[config.mk]
export PLATFORM = ihp-sg13g2
export DESIGN_NAME = parity_sched
export DESIGN_NICKNAME = d
export VERILOG_FILES = /design/src/rtl/parity_sched.sv
export SDC_FILE = /design/constraint.sdc
export NUM_CORES = 1
export LEC_CHECK = 0
export BUFFER_PORTS_ARGS = -buffer_cell sg13g2_buf_1
export CAP_MARGIN = 25
export CORE_UTILIZATION = 40
export DETAILED_ROUTE_END_ITERATION = 8
export SLEW_MARGIN = 30
export SYNTH_ARGS = -nofsm -noshare
export SYNTH_HDL_FRONTEND = slang
export SYNTH_SLANG_ARGS = --single-unit
[constraint.sdc]
create_clock -name clk -period 1.15 [get_ports clk]
set_input_delay 0.2875 -clock clk [delete_from_list [all_inputs] [get_ports clk]]
set_output_delay 0.2875 -clock clk [all_outputs]
set_load 0.02 [all_outputs]
[src/rtl/parity_sched.sv]
// Round-robin scheduler that serialises two requesters' parity evaluations through a
// shared external 3-input XOR cell, two operand bits per cycle. Optional: PARITY_SCHED_CHK_EN.
module parity_sched #(
  parameter int WIDTH = 8  // must be even and >= 2
) (
  input  logic             clk,
  input  logic             rst,
  input  logic             req0_i,
  input  logic             req1_i,
  input  logic [WIDTH-1:0] data0_i,
  input  logic [WIDTH-1:0] data1_i,
`ifdef PARITY_SCHED_CHK_EN
  input  logic             exp_par0_i,
  input  logic             exp_par1_i,
  output logic             err_o,
`endif
  input  logic             f_i,
  output logic             gnt0_o,
  output logic             gnt1_o,
  output logic             busy_o,
  output logic             done_o,
  output logic             parity_o,
  output logic             owner_o,
  output logic             x1_o,
  output logic             x2_o,
  output logic             x3_o
);

  localparam int CW = $clog2(WIDTH / 2 + 1);
  localparam logic [CW-1:0] LAST_STEP = CW'(WIDTH / 2 - 1);

  typedef enum logic [1:0] {IDLE, STEP, DONE} state_e;

  state_e           state_q, state_d;
  logic [WIDTH-1:0] sh_q, sh_d;
  logic             acc_q, acc_d;
  logic [CW-1:0]    cnt_q, cnt_d;
  logic             cur_q, cur_d;
  logic             last_q, last_d;
  logic             parity_q, parity_d;
  logic             owner_q, owner_d;
`ifdef PARITY_SCHED_CHK_EN
  logic             exp_q, exp_d;
`endif

  // Winner: a lone requester wins; on contention, whoever was not served last.
  logic win;
  assign win = (req0_i && req1_i) ? ~last_q : req1_i;

  assign parity_o = parity_q;
  assign owner_o  = owner_q;

  always_comb begin
    // NOTE: every signal written here gets a default first, so no path leaves one
    // unassigned and no latch is inferred.
    state_d  = state_q;
    sh_d     = sh_q;
    acc_d    = acc_q;
    cnt_d    = cnt_q;
    cur_d    = cur_q;
    last_d   = last_q;
    parity_d = parity_q;
    owner_d  = owner_q;
    gnt0_o   = 1'b0;
    gnt1_o   = 1'b0;
    busy_o   = 1'b0;
    done_o   = 1'b0;
    x1_o     = 1'b0;
    x2_o     = 1'b0;
    x3_o     = 1'b0;
`ifdef PARITY_SCHED_CHK_EN
    exp_d    = exp_q;
    err_o    = 1'b0;
`endif

    unique case (state_q)
      IDLE: begin
        if (req0_i || req1_i) begin
          cur_d   = win;
          last_d  = win;
          sh_d    = win ? data1_i : data0_i;
          acc_d   = 1'b0;
          cnt_d   = '0;
          state_d = STEP;
`ifdef PARITY_SCHED_CHK_EN
          exp_d   = win ? exp_par1_i : exp_par0_i;
`endif
        end
      end

      STEP: begin
        busy_o = 1'b1;
        gnt0_o = (cnt_q == '0) && !cur_q;
        gnt1_o = (cnt_q == '0) &&  cur_q;
        x1_o   = acc_q;
        x2_o   = sh_q[1];
        x3_o   = sh_q[0];
        acc_d  = f_i;
        sh_d   = sh_q >> 2;
        cnt_d  = cnt_q + CW'(1);
        // The cell output on the final step is already the full parity.
        if (cnt_q == LAST_STEP) begin
          parity_d = f_i;
          owner_d  = cur_q;
          state_d  = DONE;
        end
      end

      DONE: begin
        busy_o  = 1'b1;
        done_o  = 1'b1;
`ifdef PARITY_SCHED_CHK_EN
        err_o   = parity_q ^ exp_q;
`endif
        state_d = IDLE;
      end

      default: state_d = IDLE;
    endcase
  end

  // NOTE: state registers use non-blocking assignments so every register samples
  // the pre-edge values computed above, independent of statement order.
  always_ff @(posedge clk) begin
    if (rst) begin
      state_q  <= IDLE;
      sh_q     <= '0;
      acc_q    <= 1'b0;
      cnt_q    <= '0;
      cur_q    <= 1'b0;
      last_q   <= 1'b1;  // requester 0 wins the first simultaneous request
      parity_q <= 1'b0;
      owner_q  <= 1'b0;
`ifdef PARITY_SCHED_CHK_EN
      exp_q    <= 1'b0;
`endif
    end else begin
      state_q  <= state_d;
      sh_q     <= sh_d;
      acc_q    <= acc_d;
      cnt_q    <= cnt_d;
      cur_q    <= cur_d;
      last_q   <= last_d;
      parity_q <= parity_d;
      owner_q  <= owner_d;
`ifdef PARITY_SCHED_CHK_EN
      exp_q    <= exp_d;
`endif
    end
  end

endmodule

==> results of run 1 <==
## registers in the layout, indices dropped and copies added, names as in the netlist
| register | cells |
|---|---|
| owner_o | 1 |
| cur_q | 1 |
| parity_o | 1 |
| state_q | 2 |
| cnt_q | 3 |
| sh_q | 8 |
| acc_q | 1 |
| last_q | 1 |
## where the power goes
group	internal [mW]	switching [mW]	total, mW
registers	0.882	0.0151	0.897
logic	0.0728	0.0846	0.157
clock network	0.0917	0.144	0.236
total	1.05	0.244	1.29
## cells by family (layout without fill, tap and decap cells)
kind of cell,count (synthesis),in the layout
compound gates,26,26
buf+inv,4,50
flops,18,18
mux,7,7
other cells,1,18
simple gates,61,61
## routing by layer
metal	global-route usage, %	share of wire, %	vias up
Metal5	0	0	-
Metal4	0	0.61	0
Metal3	7.708	39	6
Metal2	13.65	60	394
Metal1	-	-	522
## metrics by stage
stage / instances / hold WS (ps)
global placement: 166 / 275.3
global route: 180 / 267.6
finish: 180 / 287.6
CTS: 177 / 276.7
floorplan: 134 / 261.4
detailed placement: 166 / 278.6
## what timing repair did
action | CTS | global route
setup buffers | 4 | 3
pin swaps | 0 | 3
resized for setup | 4 | 16
setup endpoints to repair | 5 | 10
cloned | 0 | 0
## path summary, 6_finish.rpt
path / from / end / depth (start not counted)
setup reg to reg: state_q[1] / sh_q[2] / 8
hold reg to reg: sh_q[1] / sh_q[1] / 2
hold / removal: f_i / parity_o / 3
setup / recovery: state_q[1] / gnt0_o / 4
## worst reg2reg max path: cells and delay by family, from the launching register on
kind / cells / stage delay, ps
buffers and inverters: 4 / 420
DFF: 1 / 200
and+or+nand+nor: 2 / 130
muxes: 1 / 110
AOI/OAI and AO/OA: 1 / 80
## final cells by class
type,count,area share [%]
Multi-Input combinational cell,94,39.20
Sequential cell,18,37.37
Clock buffer,5,1.914
Timing Repair Buffer,41,14.85
Tie cell,18,5.513
Clock inverter,2,0.4594
Inverter,2,0.6891
## placed cells by master, fill, tap and decap left out
| master | instances |
|---|---|
| buf_1 | 30 |
| tiehi | 18 |
| dfrbpq_1 | 16 |
| nand2_1 | 15 |
| nor2_1 | 15 |
| o21ai_1 | 14 |
| buf_2 | 13 |
| and2_1 | 8 |
| a21oi_1 | 7 |
| mux2_1 | 7 |
| nor3_1 | 5 |
| nor2_2 | 4 |
| nand2b_1 | 3 |
| inv_1 | 3 |
| nor2b_1 | 2 |
| or3_1 | 2 |
| a21o_1 | 2 |
| buf_8 | 2 |
| dfrbpq_2 | 2 |
| inv_4 | 1 |
| nand2b_2 | 1 |
| nor2b_2 | 1 |
| nor4_2 | 1 |
| nand2_2 | 1 |
| a21oi_2 | 1 |
| a22oi_1 | 1 |
| nand3_1 | 1 |
| or4_1 | 1 |
| a221oi_1 | 1 |
| nand3b_1 | 1 |
| buf_4 | 1 |
==> impl_metrics.toml, run 1 <==
[final_layout]
layout.nets = 201
diodes = 0
multiInputGateArea_um2 = 929.0
syn_to_final_growth_pct = 28.80
ff_latch_area_um2 = 885.4
fin_area_mm2 = 0.002370
post-route-util_pct = 54.87
layout-drive-gt1-share_pct = 15.56
fillers = 261

[cts]
cts.sinks = 18
cts_tree = "built"
clkTransAtPathRegs_ps = 60
cts_root_buffer = "buf_2"
clk_latency_ps = 190
clockBufferDepth = 2
ctsHoldBuffers = 0
cts-buffers-inserted = 5
htree_levels = 2

[logic_synthesis]
ys_warn_count = 1
synth_top_area_cell = "dfrbpq_1"
yosysTopAreaCellShare_pct = 47.93
synth.area.mux_share_pct = 6.903
synth-seq-cells = 18
synth_commonest_cells = "dfrbpq_1 (18), nor2_1 (16), nand2_1 (15)"
synth.most_common_cell = "dfrbpq_1"
synth-seq-area-share_pct = 47.93
ys_dominant_reg_cell = "dfrbpq_1"
yosys.area_share.simple_pct = 28.60
synth_cell_type_count = 26
yosys.area_share.xor_xnor_pct = 0
synthCells = 117
avgSynthCellArea_um2 = 15.72
syn_area_mm2 = 0.001840
synth_comb_area_leader = "simple AND/OR/NAND/NOR gates"
synth-compound-area-share_pct = 13.90
synthTopCellsByArea = "dfrbpq_1 (48%), mux2_1 (6.9%), o21ai_1 (6.9%), nor2_1 (6.3%), nand2_1 (5.9%)"

[timing]
fin_tns_setup_ps = -15.75
max_freq_mhz = 859.7
fin_crit_sh_pct = 101.1
worst_slew_pin_slew_ps = 234.1
finalCriticalPeriod_ps = 1163
final.setup.worst_slack_ps = -13.20
finClkSkew_ps = 7.352
drv_fanout = 0
hold_violations = 0
setup_viol = 2
slew_headroom_pct = 90.66
drv_slew = 0
rsz0062_at_grt = "true"

[floorplanning]
rows = 17
chipWidth_um = 102.8
start_util_pct = 42.61
die_h_um = 102.8
ioPinCount = 30
die-area_mm2 = 0.01057
core_area_mm2 = 0.004318
n_tap_cell = 0

[worst_setup_path]
worstPathArrival_ps = 880
startpoint_type = "flop"
critical_path_class = "reg2out"
crit_chain = "nand2b_2 > nor4_2 > nor2b_1 > buf_2"
rrSetupSlack_ps = 70
critical_path.slowest_cell = "dfrbpq_2"
worstPathRequired_ps = 860
crit_path_max_fanout = 3
cp-end-kind = "output pin"
critical_path.top_delay_family = "simple AND/OR/NAND/NOR gates"
max_stage_delay_ps = 200
crit_buf_inv = 1

[place]
placed_area_mm2 = 0.002181
port_buffers = 29
dpl.hpwl_mm = 2.753
place.gp.congestion = 0.4894
dp_slack_ps = 68.32

[grt]
grt_pass1_wl_mm = 5.832
grt_antenna_before_repair = 0
first_global_vias = 937
grt.overflow.total = 0
grt_max_degree = 9
grt_usage_pct = 5.142

[routing]
drt_first_pass_iters = 4
routed_wirelength_mm = 3.631
antenna_left = 0
drc = 0
metal4_length_um = 22
drt_iter0_drc = 43
via_per_inst = 5.122
metal3_length_mm = 1.429
drt-metal2-wl_mm = 2.179
num_vias = 922
wire_per_inst_um = 20.17

[status]
violations = "setup timing"
status = "finished, violations left"

[flow_run]
max_cap_violations = 0

[power_and_ir_drop]
total_power_mw = 1.290
pwr_density_cell_mw_per_mm2 = 544.4
peakVddDrop_mv = 2.810
p_leak_nw = 130.5

[min_path]
hp-class = "in2reg"
(Power assumes the default switching activity.)
==> inputs of run 2 (changes only) <==
--- a/config.mk
+++ b/config.mk
@@ -7,6 +7,7 @@
 export LEC_CHECK = 0
 export BUFFER_PORTS_ARGS = -buffer_cell sg13g2_buf_1
 export CAP_MARGIN = 25
+export CORE_MARGIN = 18
 export CORE_UTILIZATION = 40
 export DETAILED_ROUTE_END_ITERATION = 8
 export SLEW_MARGIN = 30
==> impl_metrics.toml, run 2 (synthesis results as in run 1) <==
[cts]
clk_latency_ps = 200
clockBufferDepth = 2
clkTransAtPathRegs_ps = 60
cts-buffers-inserted = 5
cts_tree = "built"
cts_root_buffer = "buf_2"
cts.sinks = 18
htree_levels = 2

[final_layout]
diodes = 0
largestRegisters = "sh_q (8), cnt_q (3), state_q (2)"
syn_to_final_growth_pct = 25.84
final_common_cell = "buf_1"
largest-register = "sh_q"
layout-drive-gt1-share_pct = 13.97
layout.nets = 200
largest_register_ff_count = 8
final_cell_mix = "buf_1 (31), tiehi (18), dfrbpq_1 (16), nand2_1 (15), nor2_1 (15)"

[grt]
grt_antenna_before_repair = 0
first_global_vias = 961
grt_pass1_wl_mm = 6.004
grt.overflow.total = 0
grt_max_degree = 9
grt_usage_pct = 5.171

[worst_setup_path]
reg2reg_from = "state_q[1]"
max_stage_delay_ps = 220
crit_path_max_fanout = 5
reg2reg_depth = 7
critical_path.slowest_cell = "dfrbpq_2"
cp-end-kind = "output pin"
crit_chain = "nand2b_1 > nor4_2 > nor2b_1 > buf_2"
critical_path_class = "reg2out"
cp-startpoint = "state_q[0]"
worstPathArrival_ps = 870
startpoint_type = "flop"
worstPathRequired_ps = 860

[place]
dpl.hpwl_mm = 2.739
place.gp.congestion = 0.4892
port_buffers = 29

[status]
status = "finished, violations left"
violations = "setup timing"

[floorplanning]
die_h_um = 103.8
ioPinCount = 30
start_util_pct = 42.61
chipWidth_um = 103.8
rows = 17
die-area_mm2 = 0.01078
core_area_mm2 = 0.004318
n_tap_cell = 0

[power_and_ir_drop]
p_leak_nw = 130.6
pwr_density_cell_mw_per_mm2 = 557.3
total_power_mw = 1.290
peakVddDrop_mv = 4.961

[timing]
setup_viol = 1
finClkSkew_ps = 8.885
final.setup.worst_slack_ps = -10.06
hold_violations = 0
fin_tns_setup_ps = -10.06
drv_fanout = 0
rsz0062_at_grt = "true"
drv_slew = 0
worst_slew_pin_slew_ps = 230.4
slew_headroom_pct = 90.81
fin_crit_sh_pct = 100.9
finalCriticalPeriod_ps = 1160
max_freq_mhz = 862.0

[routing]
wire_per_inst_um = 20.30
drt_first_pass_iters = 4
num_vias = 918
drc = 0
antenna_left = 0
routed_wirelength_mm = 3.633
via_per_inst = 5.128
drt_iter0_drc = 33

[min_path]
hp-class = "in2reg"
hold_depth = 3
hold_start = "f_i"

[flow_run]
max_cap_violations = 0
[run 2: layout make-up]
type                            count  area, µm²
Tie cell                           18      130.6
Timing Repair Buffer               40      306.6
Clock buffer                        5      45.36
Multi-Input combinational cell     94      923.5
Fill cell                         266       2003
Sequential cell                    18      885.4
Inverter                            2      12.70
Clock inverter                      2      10.89
[run 2: path summary, 6_finish.rpt]
path / endpoint / slack (ps)
hold reg to reg: sh_q[1] / 290
hold / removal: parity_o / 280
setup reg to reg: sh_q[2] / 90
setup / recovery: gnt0_o / -10
[run 2: metal layers]
layer   wire length (µm)  track usage (%)
Metal5                 0                0
Metal4                21                0
Metal3              1451            8.046
Metal2              2159            13.32
[run 2: report_power, final]
group          total (mW)  internal, mW  switching, mW
Sequential          0.897         0.881         0.0158
Combinational       0.154        0.0700         0.0838
Clock               0.239        0.0918          0.147
Total                1.29          1.04          0.247
[run 2: metrics by stage]
step / util, % / cell area [µm²] / setup slack [ps] / hold slack (ps) / std cells
after floorplan: - / 1963 / 159.7 / 261.4 / 134
after global placement: 50.55 / 2183 / 81.65 / 274.7 / 166
after detailed placement: 50.55 / 2183 / 54.83 / 278.2 / 166
after CTS: 52.77 / 2279 / -26.82 / 264.9 / 176
after global routing: 53.61 / 2315 / -100.7 / 260.5 / 179
final: 53.61 / 2315 / -10.06 / 276.2 / 179
[run 2: critical path: cells and delay by family, from the launching register on]
family        cells  cell delay (ps)
simple gates      3              350
flops             1              220
buf+inv           1              110
[run 2: repair_timing]
action,4_1_cts,5_1_grt
pin swaps,0,4
endpoints found under the setup margin,5,9
setup buffers,3,4
resized for setup,5,7
hold buffers,0,0
==> inputs of run 3 (changes only) <==
==> constraint.sdc (replaced) <==
create_clock -name clk -period 1.3 [get_ports clk]
set_input_delay 0.325 -clock clk [delete_from_list [all_inputs] [get_ports clk]]
set_output_delay 0.325 -clock clk [all_outputs]
set_load 0.02 [all_outputs]
==> impl_metrics.toml, run 3 (synthesis results as in run 1) <==
[status]
status = "finished clean"

[routing]
routed_wirelength_mm = 3.452
drt_first_pass_iters = 4
num_vias = 916
via_per_inst = 5.205
wire_per_inst_um = 19.61
antenna_left = 0
drt_iter0_drc = 58
drc = 0

[worst_setup_path]
worstPathArrival_ps = 860
crit_path_max_fanout = 8
critical_path.slowest_cell = "dfrbpq_2"
crit_chain = "nor2b_2 > and2_1 > buf_1"
cp-end-kind = "output pin"
max_stage_delay_ps = 240
cp-startpoint = "state_q[0]"
reg2reg_from = "state_q[0]"
critical_path_class = "reg2out"
worstPathRequired_ps = 980
startpoint_type = "flop"

[floorplanning]
die_h_um = 103.8
die-area_mm2 = 0.01078
core_area_mm2 = 0.004318
start_util_pct = 42.61
n_tap_cell = 0
ioPinCount = 30
chipWidth_um = 103.8
rows = 17

[min_path]
hp-class = "reg2reg"
hold_start = "sh_q[0]"

[cts]
clk_latency_ps = 190
cts-buffers-inserted = 5
clkTransAtPathRegs_ps = 60
ctsHoldBuffers = 0
cts.sinks = 18
cts_tree = "built"
cts_root_buffer = "buf_2"
clockBufferDepth = 2
htree_levels = 2

[timing]
max_freq_mhz = 842.6
drv_slew = 0
rsz0062_at_grt = "false"
slew_headroom_pct = 90.35
fin_crit_sh_pct = 91.30
hold_slack_ps = 289.0
drv_fanout = 0
hold_violations = 0
finClkSkew_ps = 8.988
worst_slew_pin_slew_ps = 242.0
finalCriticalPeriod_ps = 1187
setup_viol = 0
final.setup.worst_slack_ps = 113.2
fin_tns_setup_ps = 0

[final_layout]
layout.cells.non_filler = 176
largest_register_ff_count = 8
final_common_cell = "buf_1"
syn_to_final_growth_pct = 24.06
layout-drive-gt1-share_pct = 10.23
layout.nets = 197
post-route-util_pct = 52.86
diodes = 0
largest-register = "sh_q"
final_cell_mix = "buf_1 (34), tiehi (18), nor2_1 (16), dfrbpq_1 (16), nand2_1 (15)"
largestRegisters = "sh_q (8), cnt_q (3), state_q (2)"

[power_and_ir_drop]
p_leak_nw = 129.4
pwr-share-comb_pct = 11.5
peakVddDrop_mv = 3.614
p_clk_share_pct = 18.4
p_int_uw = 920.1
pwr_density_cell_mw_per_mm2 = 496.1
seq_power_share_pct = 70.1
switchingPower_uw = 212.1
p_sw_share_pct = 18.73

[place]
dpl.hpwl_mm = 2.672
dp_slack_ps = 152.4
dp_cells = 165
port_buffers = 29
place.gp.congestion = 0.4900

[grt]
grt_antenna_before_repair = 0
grt_max_degree = 9
grt.overflow.total = 0
grt_pass1_wl_mm = 5.580
grt_usage_pct = 4.899
first_global_vias = 922

[flow_run]
max_cap_violations = 0
## run 3: cell types whose count changed in the layout (fill, tap and decap cells not counted), sizes merged
cell,delta
buf,-3
## run 3: routing by layer
metal | routed length (µm) | global-route usage (%) | vias up
Metal5 | 0 | 0 | -
Metal4 | 51 | 0 | 0
Metal3 | 1409 | 7.471 | 10
Metal2 | 1991 | 12.82 | 393
Metal1 | - | - | 513
## run 3: timing repair
item,in CTS,in global routing
setup buffers,1,3
setup endpoints to repair,2,5
gates resized for setup,0,7
## run 3: layout make-up
class	count	area, µm²
fillers	283	2036
flip-flops and latches	18	885.4
repair buffers	37	274.0
clock inverters	2	10.89
multi-input cells	94	925.3
clock buffers	5	45.36
inverters	2	10.89
tie cells	18	130.6
## run 3: per-stage QoR
stage	area (µm²)	power (mW)
finish	2283	1.132
global route	2283	1.189
CTS	2235	1.136
detailed placement	2172	0.9292
global placement	2172	0.9259
floorplan	1963	0.8903
## run 3: power by group through the flow
stage | clock [mW] | combinational [mW] | sequential [mW]
floorplan | 0 | 0.0896 | 0.801
global placement | 0 | 0.122 | 0.804
detailed placement | 0 | 0.124 | 0.805
CTS | 0.217 | 0.126 | 0.792
global route | 0.248 | 0.147 | 0.794
finish | 0.208 | 0.130 | 0.794
## run 3: path summary, 6_finish.rpt
check             depth (start not counted)  slack (ps)      end
setup reg to reg                          6         200  sh_q[2]
setup / recovery                          3         110     x2_o
hold / removal                            2         290  sh_q[0]
hold reg to reg                           2         290  sh_q[0]
## run 3: critical path, delay by kind of cell (launching register included)
kind                   cells  cell delay, ps
buffers and inverters      1             110
DFF                        1             240
and+or+nand+nor            2             320
